$ cat src/rtl/sdram_sched_pkg.sv
// -----------------------------------------------------------------------------
// sdram_sched_pkg
// Shared definitions for the SDRAM block scheduler:
//   - sched_state_t : scheduler FSM encoding (IDLE, ISSUE, WAIT_DONE, REFRESH)
//   - CMD_WRITE / CMD_READ : polarity of cmd_write
//   - GNT_RD / GNT_WR : bit positions of the requesters in req/grant vectors
//   - rr_pick() : 2-way round-robin selection used by the arbiter
// -----------------------------------------------------------------------------
package sdram_sched_pkg;

   typedef enum logic [1:0] {
      ST_IDLE      = 2'd0,
      ST_ISSUE     = 2'd1,
      ST_WAIT_DONE = 2'd2,
      ST_REFRESH   = 2'd3
   } sched_state_t;

   localparam logic CMD_WRITE = 1'b1;
   localparam logic CMD_READ  = 1'b0;

   localparam int GNT_RD = 0;
   localparam int GNT_WR = 1;

   // A lone requester always wins; on a tie the side that did not win last time
   // is chosen. last_write=1 means the previous grant went to the write path.
   function automatic logic [1:0] rr_pick(input logic [1:0] req, input logic last_write);
      logic [1:0] pick;
      case (req)
         2'b01:   pick = 2'b01;
         2'b10:   pick = 2'b10;
         2'b11:   pick = last_write ? 2'b01 : 2'b10;
         default: pick = 2'b00;
      endcase
      return pick;
   endfunction

endpackage

$ cat src/rtl/sdram_sched_rr_arb.sv
// -----------------------------------------------------------------------------
// sdram_sched_rr_arb
// Two-requester round-robin arbiter for the SDRAM block scheduler.
// Ports:
//   clk    in   clock
//   rst    in   asynchronous active-high reset
//   req    in   [1:0] request vector, bit GNT_WR = write path, bit GNT_RD = read path
//   grant  out  [1:0] one-hot grant (combinational, same cycle as req)
// The remembered last winner resets to "read" so the first tie goes to write.
// -----------------------------------------------------------------------------
module sdram_sched_rr_arb
   import sdram_sched_pkg::*;
(
   input  logic       clk,
   input  logic       rst,
   input  logic [1:0] req,
   output logic [1:0] grant
);

   logic       last_write_r;
   logic [1:0] grant_s;

   // Grant selection from the current requests and the previous winner.
   always_comb begin
      grant_s = rr_pick(req, last_write_r);
   end

   assign grant = grant_s;

   // Remember which side won the most recent grant.
   always_ff @(posedge clk or posedge rst) begin
      if (rst) begin
         last_write_r <= CMD_READ;
      end else if (grant_s != 2'b00) begin
         last_write_r <= grant_s[GNT_WR];
      end else begin
         last_write_r <= last_write_r;
      end
   end

endmodule

$ cat src/rtl/sdram_block_scheduler.sv
// -----------------------------------------------------------------------------
// sdram_block_scheduler
// Sequences block commands on the single SDRAM controller port. A write path
// drains the pipe-in FIFO into SDRAM, a read path fills the pipe-out FIFO from
// SDRAM; SDRAM is used as a circular buffer of 2**ADDR_WIDTH blocks.
//
// Optional feature: define SDRAM_REFRESH_EN to let this block schedule periodic
// refreshes (REFRESH_INTV cycles apart); otherwise refresh_req is tied low and
// refresh_ack is ignored.
//
// Ports:
//   sdram_clk, sdram_rst        clock, asynchronous active-high reset
//   wr_enable, rd_enable        path permits
//   in_fifo_count               words waiting in pipe-in FIFO
//   out_fifo_free               free words in pipe-out FIFO
//   cmd_valid/cmd_write/cmd_addr  block command to controller, held until cmd_ack
//   cmd_ack, cmd_done           controller accept / block complete pulses
//   refresh_req, refresh_ack    refresh handshake
//   used_blocks, full, empty    circular-buffer occupancy
//   busy                        FSM not in IDLE
// -----------------------------------------------------------------------------
module sdram_block_scheduler
   import sdram_sched_pkg::*;
#(
   parameter int BLOCK_WORDS  = 4,
   parameter int ADDR_WIDTH   = 20,
   parameter int FIFO_CNT_W   = 16,
   parameter int REFRESH_INTV = 780
)(
   input  logic                  sdram_clk,
   input  logic                  sdram_rst,
   input  logic                  wr_enable,
   input  logic                  rd_enable,
   input  logic [FIFO_CNT_W-1:0] in_fifo_count,
   input  logic [FIFO_CNT_W-1:0] out_fifo_free,
   output logic                  cmd_valid,
   output logic                  cmd_write,
   output logic [ADDR_WIDTH-1:0] cmd_addr,
   input  logic                  cmd_ack,
   input  logic                  cmd_done,
   output logic                  refresh_req,
   input  logic                  refresh_ack,
   output logic [ADDR_WIDTH:0]   used_blocks,
   output logic                  full,
   output logic                  empty,
   output logic                  busy
);

   localparam logic [ADDR_WIDTH:0]   CAPACITY_C  = {1'b1, {ADDR_WIDTH{1'b0}}};
   localparam logic [ADDR_WIDTH:0]   ONE_USED_C  = (ADDR_WIDTH+1)'(1);
   localparam logic [ADDR_WIDTH-1:0] ONE_PTR_C   = ADDR_WIDTH'(1);
   localparam logic [FIFO_CNT_W-1:0] BLK_WORDS_C = FIFO_CNT_W'(BLOCK_WORDS);

   sched_state_t          state_r;
   sched_state_t          state_nx_s;
   logic [ADDR_WIDTH-1:0] wr_ptr_r;
   logic [ADDR_WIDTH-1:0] rd_ptr_r;
   logic [ADDR_WIDTH:0]   used_r;
   logic [ADDR_WIDTH:0]   used_nx_s;
   logic                  cmd_valid_r;
   logic                  cmd_valid_nx_s;
   logic                  cmd_write_r;
   logic                  cmd_write_nx_s;
   logic [ADDR_WIDTH-1:0] cmd_addr_r;
   logic [ADDR_WIDTH-1:0] cmd_addr_nx_s;
   logic                  full_r;
   logic                  empty_r;
   logic                  busy_r;
   logic                  refresh_req_r;
   logic                  w_ok_s;
   logic                  r_ok_s;
   logic [1:0]            req_s;
   logic [1:0]            grant_s;
   logic                  done_upd_s;
   logic                  refresh_pending_s;
   logic                  refresh_clr_s;

   // Eligibility; requests reach the arbiter only in IDLE with no refresh owed,
   // so the round-robin history advances only on real grants.
   always_comb begin
      w_ok_s = wr_enable & (in_fifo_count >= BLK_WORDS_C) & ~full_r;
      r_ok_s = rd_enable & (out_fifo_free >= BLK_WORDS_C) & ~empty_r;
      if ((state_r == ST_IDLE) && !refresh_pending_s) begin
         req_s = {w_ok_s, r_ok_s};
      end else begin
         req_s = 2'b00;
      end
   end

   sdram_sched_rr_arb u_arb (
      .clk   (sdram_clk),
      .rst   (sdram_rst),
      .req   (req_s),
      .grant (grant_s)
   );

`ifdef SDRAM_REFRESH_EN
   localparam int                RCNT_W        = (REFRESH_INTV > 1) ? $clog2(REFRESH_INTV) : 1;
   localparam logic [RCNT_W-1:0] RCNT_RELOAD_C = RCNT_W'(REFRESH_INTV - 1);

   logic [RCNT_W-1:0] refresh_cnt_r;
   logic              refresh_pending_r;

   // Refresh interval timer; an expiry outranks a same-cycle clear so no
   // refresh is ever lost.
   always_ff @(posedge sdram_clk or posedge sdram_rst) begin
      if (sdram_rst) begin
         refresh_cnt_r     <= RCNT_RELOAD_C;
         refresh_pending_r <= 1'b0;
      end else if (refresh_cnt_r == {RCNT_W{1'b0}}) begin
         refresh_cnt_r     <= RCNT_RELOAD_C;
         refresh_pending_r <= 1'b1;
      end else begin
         refresh_cnt_r     <= refresh_cnt_r - RCNT_W'(1);
         refresh_pending_r <= refresh_clr_s ? 1'b0 : refresh_pending_r;
      end
   end

   assign refresh_pending_s = refresh_pending_r;
`else
   logic unused_refresh_s;

   assign refresh_pending_s = 1'b0;
   assign unused_refresh_s  = refresh_ack ^ refresh_clr_s ^ (REFRESH_INTV == 0);
`endif

   // FSM next state and next command outputs; the command is latched on grant
   // and held untouched until the controller acknowledges it.
   always_comb begin
      state_nx_s     = state_r;
      cmd_valid_nx_s = cmd_valid_r;
      cmd_write_nx_s = cmd_write_r;
      cmd_addr_nx_s  = cmd_addr_r;
      done_upd_s     = 1'b0;
      refresh_clr_s  = 1'b0;
      case (state_r)
         ST_IDLE: begin
            if (refresh_pending_s) begin
               state_nx_s = ST_REFRESH;
            end else if (grant_s[GNT_WR]) begin
               state_nx_s     = ST_ISSUE;
               cmd_valid_nx_s = 1'b1;
               cmd_write_nx_s = CMD_WRITE;
               cmd_addr_nx_s  = wr_ptr_r;
            end else if (grant_s[GNT_RD]) begin
               state_nx_s     = ST_ISSUE;
               cmd_valid_nx_s = 1'b1;
               cmd_write_nx_s = CMD_READ;
               cmd_addr_nx_s  = rd_ptr_r;
            end else begin
               state_nx_s = ST_IDLE;
            end
         end
         ST_ISSUE: begin
            if (cmd_ack) begin
               cmd_valid_nx_s = 1'b0;
               if (cmd_done) begin
                  state_nx_s = ST_IDLE;
                  done_upd_s = 1'b1;
               end else begin
                  state_nx_s = ST_WAIT_DONE;
               end
            end else begin
               state_nx_s = ST_ISSUE;
            end
         end
         ST_WAIT_DONE: begin
            if (cmd_done) begin
               state_nx_s = ST_IDLE;
               done_upd_s = 1'b1;
            end else begin
               state_nx_s = ST_WAIT_DONE;
            end
         end
         ST_REFRESH: begin
`ifdef SDRAM_REFRESH_EN
            if (refresh_ack) begin
               state_nx_s    = ST_IDLE;
               refresh_clr_s = 1'b1;
            end else begin
               state_nx_s = ST_REFRESH;
            end
`else
            state_nx_s = ST_IDLE;
`endif
         end
         default: begin
            state_nx_s     = ST_IDLE;
            cmd_valid_nx_s = 1'b0;
         end
      endcase
   end

   // Occupancy after a completed block; saturating guards keep the counter
   // in range even if eligibility were ever bypassed.
   always_comb begin
      used_nx_s = used_r;
      if (done_upd_s) begin
         if (cmd_write_r == CMD_WRITE) begin
            used_nx_s = full_r ? used_r : (used_r + ONE_USED_C);
         end else begin
            used_nx_s = empty_r ? used_r : (used_r - ONE_USED_C);
         end
      end else begin
         used_nx_s = used_r;
      end
   end

   // FSM state and registered command / status outputs.
   always_ff @(posedge sdram_clk or posedge sdram_rst) begin
      if (sdram_rst) begin
         state_r       <= ST_IDLE;
         cmd_valid_r   <= 1'b0;
         cmd_write_r   <= 1'b0;
         cmd_addr_r    <= {ADDR_WIDTH{1'b0}};
         busy_r        <= 1'b0;
         refresh_req_r <= 1'b0;
      end else begin
         state_r       <= state_nx_s;
         cmd_valid_r   <= cmd_valid_nx_s;
         cmd_write_r   <= cmd_write_nx_s;
         cmd_addr_r    <= cmd_addr_nx_s;
         busy_r        <= (state_nx_s != ST_IDLE);
         refresh_req_r <= (state_nx_s == ST_REFRESH);
      end
   end

   // Circular-buffer pointers and occupancy, moved only by a completed block.
   always_ff @(posedge sdram_clk or posedge sdram_rst) begin
      if (sdram_rst) begin
         wr_ptr_r <= {ADDR_WIDTH{1'b0}};
         rd_ptr_r <= {ADDR_WIDTH{1'b0}};
         used_r   <= {(ADDR_WIDTH+1){1'b0}};
         full_r   <= 1'b0;
         empty_r  <= 1'b1;
      end else begin
         if (done_upd_s && (cmd_write_r == CMD_WRITE)) begin
            wr_ptr_r <= wr_ptr_r + ONE_PTR_C;
         end else begin
            wr_ptr_r <= wr_ptr_r;
         end
         if (done_upd_s && (cmd_write_r == CMD_READ)) begin
            rd_ptr_r <= rd_ptr_r + ONE_PTR_C;
         end else begin
            rd_ptr_r <= rd_ptr_r;
         end
         used_r  <= used_nx_s;
         full_r  <= (used_nx_s == CAPACITY_C);
         empty_r <= (used_nx_s == {(ADDR_WIDTH+1){1'b0}});
      end
   end

   assign cmd_valid   = cmd_valid_r;
   assign cmd_write   = cmd_write_r;
   assign cmd_addr    = cmd_addr_r;
   assign refresh_req = refresh_req_r;
   assign used_blocks = used_r;
   assign full        = full_r;
   assign empty       = empty_r;
   assign busy        = busy_r;

endmodule

$ cat config.mk
export PLATFORM = asap7
export DESIGN_NAME = sdram_block_scheduler
export DESIGN_NICKNAME = d
export VERILOG_FILES = /design/src/rtl/sdram_sched_pkg.sv /design/src/rtl/sdram_sched_rr_arb.sv /design/src/rtl/sdram_block_scheduler.sv
export SDC_FILE = /design/constraint.sdc
export NUM_CORES = 1
export LEC_CHECK = 0
export ABC_AREA = 1
export ABC_CLOCK_PERIOD_IN_PS = 434
export BUFFER_PORTS_ARGS = -buffer_cell BUFx4_ASAP7_75t_R
export CAP_MARGIN = 20
export CORE_MARGIN = 1.5
export CORE_UTILIZATION = 64
export CORNER = BC
export CTS_CLUSTER_SIZE = 25
export DETAILED_ROUTE_END_ITERATION = 8
export HOLD_SLACK_MARGIN = 10.0
export PLACE_DENSITY = 0.88
export SYNTH_ARGS = -nofsm -noshare
export SYNTH_HDL_FRONTEND = slang
export SYNTH_SLANG_ARGS = --single-unit
$ cat constraint.sdc
# times in ps, capacitances in fF
create_clock -name sdram_clk -period 434 [get_ports sdram_clk]
set_input_delay 43.4 -clock sdram_clk [delete_from_list [all_inputs] [get_ports sdram_clk]]
set_output_delay 43.4 -clock sdram_clk [all_outputs]
set_load 0.5 [all_outputs]
==> metrics.cfg, run 1 <==
[timing]
final-setup-viol-count = 0
hold_ws_ps = 18.8
fin_ws_ps = 115
final.period_utilization = 0.735
rsz0062_at_grt = no
post-route-min-period_ps = 319
slew_headroom = 0.466
worst_slew_pin_slew_ps = 171
drv_slew = 0
finClkSkew_ps = 3.90
max_freq_mhz = 3130
finalHoldViolations = 0
tns_ps = 0

[clock_network]
clock_sinks = 88
htreeDepth = 3
postCtsSetupBuffers = 0
clock_latency_ps = 50
clock_path_buffers = 2
cts_root_buf = BUFx4
clk_pin_slew_ps = 20
cts_tree = done
numCtsBuffers = 9

[placed_design]
port-buffer-count = 79
hpwl_mm = 1.32
gp_congestion = 0.544
post-place-ws_ps = 119
place_area_um2 = 99.8

[logic_synthesis]
yosys_warnings = 1
synth_seq_area_share = 0.383
ys_ff_latch = 88
synth_compound_area_frac = 0.135
synth_top_area_cell = DFFASRHQNx1
synth_top_cell_area_share = 0.383
synth.area.top_cells = DFFASRHQNx1 (38%), XOR2x2 (7.5%), NOR2x1 (7.4%)
synthAdderAreaFrac = 0
synth_simple_gate_area_share = 0.311
synthFlopType = DFFASRHQNx1
avgSynthCellArea_um2 = 0.134
postSynthCellCount = 653
netlist_area_um2 = 87.2
synth_comb_area_leader = simple AND/OR/NAND/NOR gates
async_reset_ff_frac = 1.00
ys_types = 33
synth_xor_xnor_area_share = 0.0791

[route]
postRouteAntennaNets = 0
drc_errors = 0
post_drt_wl_per_cell_um = 1.82
totalWireLength_mm = 1.63
viasPerCell = 6.53
vias = 5861
drt_first_pass_iters = 4
drt_iter0_markers = 132

[final_layout]
multi_input_area_um2 = 45.9
nets = 849
design_area_um2 = 101
syn_to_final_growth_pct = 16.3
nFillCells = 646
ff_latch_area_um2 = 33.4
n_antenna_cell = 0
layout-drive-gt1-share = 0.258

[global_route]
grt_pass1_vias = 5723
grt_max_degree = 67
grt.total_usage = 0.0958
grt_pass1_wl_mm = 2.68
overflow = 0

[floorplanning]
die_h_um = 14.7
row_count = 42
dieWidth_um = 14.7
start_util = 0.662
dieArea_um2 = 215
io_pins = 86
core_um2 = 132

[critical_path]
critPathMaxStageDelay_ps = 67
crit_family = buffers and inverters
crit_required_ps = 471
worstPathArrival_ps = 356
end_kind = register
cp_max_fo = 22
path_cells = BUFx3, INVx2, AOI21x1, INVx1, OAI21x1, XOR2x2, NAND2x1, NOR2x1, NAND3x2, NOR3x1
r2r_cells = 10
critPathSlowestCell = AOI21x1
critPathLaunchType = register
critPathKind = register to register
cp.depth = 10
cp_num_buf_inv = 3

[pwr]
power_density_nw_per_um2 = 13600
vdd_ir_drop_max_mv = 5.37
total_power_mw = 1.38
p_leak_nw = 53.8

[flow_run]
drv_cap = 0

[status]
status = finished, final reports clean

[worst_hold_path]
holdPathStages = 3
hp-class = input port to register

==> per-stage QoR <==
stage               instances   util
floorplan                 740      -
global placement          882  0.758
detailed placement        882  0.758
CTS                       897  0.770
global route              898  0.770
finish                    898  0.770
==> kinds of logic (layout without fill, tap and decap cells) <==
| family | after synthesis | after routing |
|---|---|---|
| AND/OR/NAND/NOR | 270 | 270 |
| flip-flops | 88 | 88 |
| XOR/XNOR | 43 | 43 |
| buffers and inverters | 151 | 225 |
| AO/OA/AOI/OAI | 99 | 99 |
| other | 2 | 89 |
==> sequential cells by signal, summed over array words and instances (netlist names) <==
signal / count
rd_ptr_r: 20
cmd_write: 1
wr_ptr_r: 20
cmd_addr: 20
used_blocks: 21
busy: 1
state_r: 2
empty: 1
full: 1
cmd_valid: 1
==> synth_stat cells (2+ instances only) <==
| master | n |
|---|---|
| BUFx2 | 19 |
| NOR2x2 | 4 |
| AO21x1 | 10 |
| INVx2 | 4 |
| NOR3x1 | 11 |
| OA22x2 | 20 |
| OR4x1 | 10 |
| XOR2x2 | 41 |
| BUFx3 | 4 |
| NAND2x2 | 4 |
| NAND3x1 | 19 |
| XNOR2x2 | 2 |
| NAND2x1 | 73 |
| AND2x2 | 18 |
| OAI21x1 | 38 |
| AND4x1 | 6 |
| INVx1 | 118 |
| NAND3x2 | 2 |
| OR2x2 | 6 |
| DFFASRHQNx1 | 88 |
| AND3x1 | 41 |
| OA21x2 | 4 |
| BUFx6f | 3 |
| AOI21x1 | 26 |
| NOR2x1 | 74 |
==> metal layers <==
layer | routed length (um) | part of all wire | up-vias | global-route usage
M7 | 0 | 0 | - | 0
M6 | 0 | 0 | 0 | 0
M5 | 73 | 0.045 | 0 | 0.0292
M4 | 142 | 0.087 | 78 | 0.0252
M3 | 867 | 0.53 | 318 | 0.209
M2 | 549 | 0.34 | 3206 | 0.201
M1 | - | - | 2259 | -
==> timing repair <==
action	CTS	global route
hold endpoints to repair	0	3
gates resized for setup	0	0
hold buffers	0	1
==> power breakdown <==
part | switching, mW | internal [mW] | total (mW)
Combinational | 0.411 | 0.329 | 0.740
Clock | 0.107 | 0.0688 | 0.176
Sequential | 0.0850 | 0.380 | 0.465
Total | 0.603 | 0.778 | 1.38
==> cell usage in the layout, fill, tap and decap left out, types with 4 or more instances in the layout <==
| cell type | count |
|---|---|
| BUFx4 | 88 |
| DFFASRHQNx1 | 88 |
| OR2x2 | 6 |
| NAND2x1 | 73 |
| NOR3x1 | 11 |
| INVx1 | 117 |
| OR4x1 | 10 |
| BUFx3 | 5 |
| AO21x1 | 10 |
| AND4x1 | 6 |
| OA22x2 | 20 |
| NAND3x1 | 19 |
| INVx2 | 5 |
| NAND2x2 | 4 |
| OAI21x1 | 38 |
| AND3x1 | 41 |
| NOR2x1 | 74 |
| OA21x2 | 4 |
| TIEHIx1 | 88 |
| NOR2x2 | 4 |
| AOI21x1 | 26 |
| AND2x2 | 18 |
| XOR2x2 | 41 |
==> worst reg2reg max path: stages, from the launching register on <==
cell         delay, ps
DFFASRHQNx1         42
BUFx3               32
INVx2               52
AOI21x1             69
INVx1               25
OAI21x1             17
XOR2x2              29
NAND2x1              8
NOR2x1              14
NAND3x2             11
NOR3x1               9
==> cell type report <==
class                           count  area share
Tie cell                           89      0.0384
Timing Repair Buffer               85      0.0846
Tap cell                           84      0.0242
Sequential cell                    88       0.329
Inverter                          125      0.0567
Multi-Input combinational cell    412       0.452
Clock buffer                       11      0.0115
Clock inverter                      4     0.00345
==> worst paths after layout <==
| check | endpoint | startpoint | slack, ps |
|---|---|---|---|
| max | full | cmd_write | 115 |
| min | state_r[1] | cmd_done | 19 |
| max reg2reg | full | cmd_write | 115 |
| min reg2reg | wr_ptr_r[8] | wr_ptr_r[8] | 44 |
| max in group asynchronous | cmd_addr[12] | sdram_rst | 306 |
| min in group asynchronous | used_blocks[12] | sdram_rst | 21 |
Note: power is estimated with default switching activity, not from simulation.
==> run 2: changes to the inputs <==
--- a/config.mk
+++ b/config.mk
@@ -6,16 +6,16 @@
 export NUM_CORES = 1
 export LEC_CHECK = 0
 export ABC_AREA = 1
-export ABC_CLOCK_PERIOD_IN_PS = 434
+export ABC_CLOCK_PERIOD_IN_PS = 325
 export BUFFER_PORTS_ARGS = -buffer_cell BUFx4_ASAP7_75t_R
 export CAP_MARGIN = 20
 export CORE_MARGIN = 1.5
-export CORE_UTILIZATION = 64
+export CORE_UTILIZATION = 59
 export CORNER = BC
 export CTS_CLUSTER_SIZE = 25
 export DETAILED_ROUTE_END_ITERATION = 8
 export HOLD_SLACK_MARGIN = 10.0
-export PLACE_DENSITY = 0.88
+export PLACE_DENSITY = 0.82
 export SYNTH_ARGS = -nofsm -noshare
 export SYNTH_HDL_FRONTEND = slang
 export SYNTH_SLANG_ARGS = --single-unit
==> constraint.sdc (replaced) <==
# times in ps, capacitances in fF
create_clock -name sdram_clk -period 325 [get_ports sdram_clk]
set_input_delay 32.5 -clock sdram_clk [delete_from_list [all_inputs] [get_ports sdram_clk]]
set_output_delay 32.5 -clock sdram_clk [all_outputs]
set_load 0.5 [all_outputs]
==> metrics.cfg, run 2 (synthesized netlist as in run 1, its figures left out) <==
[placed_design]
port-buffer-count = 79
place_area_um2 = 100
gp_congestion = 0.559
hpwl_mm = 1.39
dp.cells = 890

[timing]
finalHoldViolations = 0
tns_ps = 0
rsz0062_at_grt = no
post-route-min-period_ps = 267
final-setup-viol-count = 0
max_freq_mhz = 3740
drv_slew = 0
worst_slew_pin_slew_ps = 121
slew_headroom = 0.622
finClkSkew_ps = 3.14
final.period_utilization = 0.822

[critical_path]
critPathSlowestCell = DFFASRHQNx1
r2r_end = full
critPathLaunchType = register
r2r_start = used_blocks[4]
cpMostUsedCell = NOR2x1
worstPathArrival_ps = 310
r2r_slack_ps = 58
cp.depth = 12
critPathKind = register to register
cp_max_fo = 3
crit_end = full
end_kind = register
critPathMaxStageDelay_ps = 65
crit_required_ps = 367
startpoint = used_blocks[4]
cp_num_buf_inv = 1
crit_family = simple AND/OR/NAND/NOR gates
r2r_cells = 12
path_cells = NAND2x1, NOR2x1, NAND2x1, NOR2x1, OAI21x1, INVx2, AOI21x1, NOR2x1, NAND2x1, NOR2x1, NAND3x2, NOR3x1

[route]
drt_first_pass_iters = 4
wl_m3_um = 908
postRouteAntennaNets = 0
totalWireLength_mm = 1.70
vias = 5837
dr_wl_m4_um = 153
wl_m2_um = 602
drc_errors = 0
viasPerCell = 6.44
post_drt_wl_per_cell_um = 1.88
drt_iter0_markers = 77

[clock_network]
numCtsBuffers = 9
cts_resized = 0
cts_tree = done
cts_hold_buffers = 1
clock_latency_ps = 49
postCtsSetupBuffers = 0
clock_sinks = 88
htreeDepth = 3
clk_pin_slew_ps = 19
cts_root_buf = BUFx4
clock_path_buffers = 2

[floorplanning]
dieWidth_um = 15.2
die_h_um = 15.2
core_um2 = 144
start_util = 0.607
io_pins = 86
row_count = 44
dieArea_um2 = 230

[pwr]
total_power_mw = 1.86
power_density_nw_per_um2 = 18300
p_leak_nw = 54.2
p_comb_frac = 0.535
p_sw_mw = 0.815
internal_power_mw = 1.05
power_frac_seq = 0.333
p_sw_frac = 0.437
vdd_ir_drop_max_mv = 5.60
pwr-share-clk = 0.132

[final_layout]
final_cell_mix = INVx1 (117), DFFASRHQNx1 (88), TIEHIx1 (88), BUFx4 (88), NOR2x1 (74)
nFillCells = 762
nets = 853
layout.cells.non_filler = 907
syn_to_final_growth_pct = 17.0
largest_register_ff_count = 21
design_area_um2 = 102
layout-drive-gt1-share = 0.263
final_common_cell = INVx1
n_antenna_cell = 0

[global_route]
grt.total_usage = 0.0934
grt_pass1_wl_mm = 2.77
overflow = 0
grt_max_degree = 36
grt_pass1_vias = 5630

[status]
status = finished, final reports clean

[flow_run]
drv_cap = 0

[worst_hold_path]
hp-class = input port to async pin

==> run 2: cell count changes in the layout (fill, tap and decap cells not counted), sizes merged <==
cell | before | now
BUF | 96 | 101
==> run 2: metrics by stage <==
step                setup WS, ps   util  hold slack, ps
floorplan                   61.9      -            39.0
global placement            65.9  0.698            42.6
detailed placement          63.8  0.698            44.8
CTS                         58.7  0.710            10.9
global route                47.7  0.710            10.6
finish                      57.7  0.710            11.1
==> run 2: worst register-to-register path, stage delays in order (launching register included) <==
cell and delay (ps):
DFFASRHQNx1 65, NAND2x1 27, NOR2x1 24, NAND2x1 18, NOR2x1 16, OAI21x1 21, INVx2 12, AOI21x1 11
NOR2x1 13, NAND2x1 12, NOR2x1 14, NAND3x2 16, NOR3x1 11
==> run 2: worst min-delay path by stage <==
stage	startpoint	end	slack, ps
3_3_place_gp	wr_ptr_r[8]	wr_ptr_r[8]	43
4_1_cts	cmd_ack	state_r[0]	11
2_1_floorplan	cmd_done	state_r[1]	39
6_report	sdram_rst	wr_ptr_r[14]	11
5_1_grt	cmd_ack	state_r[0]	11
3_5_place_dp	wr_ptr_r[8]	wr_ptr_r[8]	45
==> run 2: final cells by class <==
cell class | instances | area [um2] | share of cell area
clock buffers | 12 | 1.30 | 0.0127
flip-flops and latches | 88 | 33.4 | 0.327
multi-input cells | 412 | 45.9 | 0.449
tie cells | 89 | 3.89 | 0.0382
clock inverters | 4 | 0.335 | 0.00329
inverters | 125 | 5.74 | 0.0563
repair buffers | 89 | 8.98 | 0.0880
well taps | 88 | 2.57 | 0.0252
==> run 2: routing by layer <==
layer,vias to the layer above,share of wire,global-route usage
M1,2268,-,-
M4,40,0.090,0.0211
M7,-,0,0
M2,3209,0.35,0.197
M3,320,0.53,0.209
M6,0,0,0
M5,0,0.023,0.0235
==> run 2: power groups by stage <==
stage                     logic, mW  registers, mW  clock network, mW
after floorplan               0.817          0.602                  0
after global placement        0.980          0.630                  0
after global routing           1.04          0.628              0.260
final                         0.995          0.621              0.246
after detailed placement      0.993          0.632                  0
after CTS                     0.997          0.621              0.250
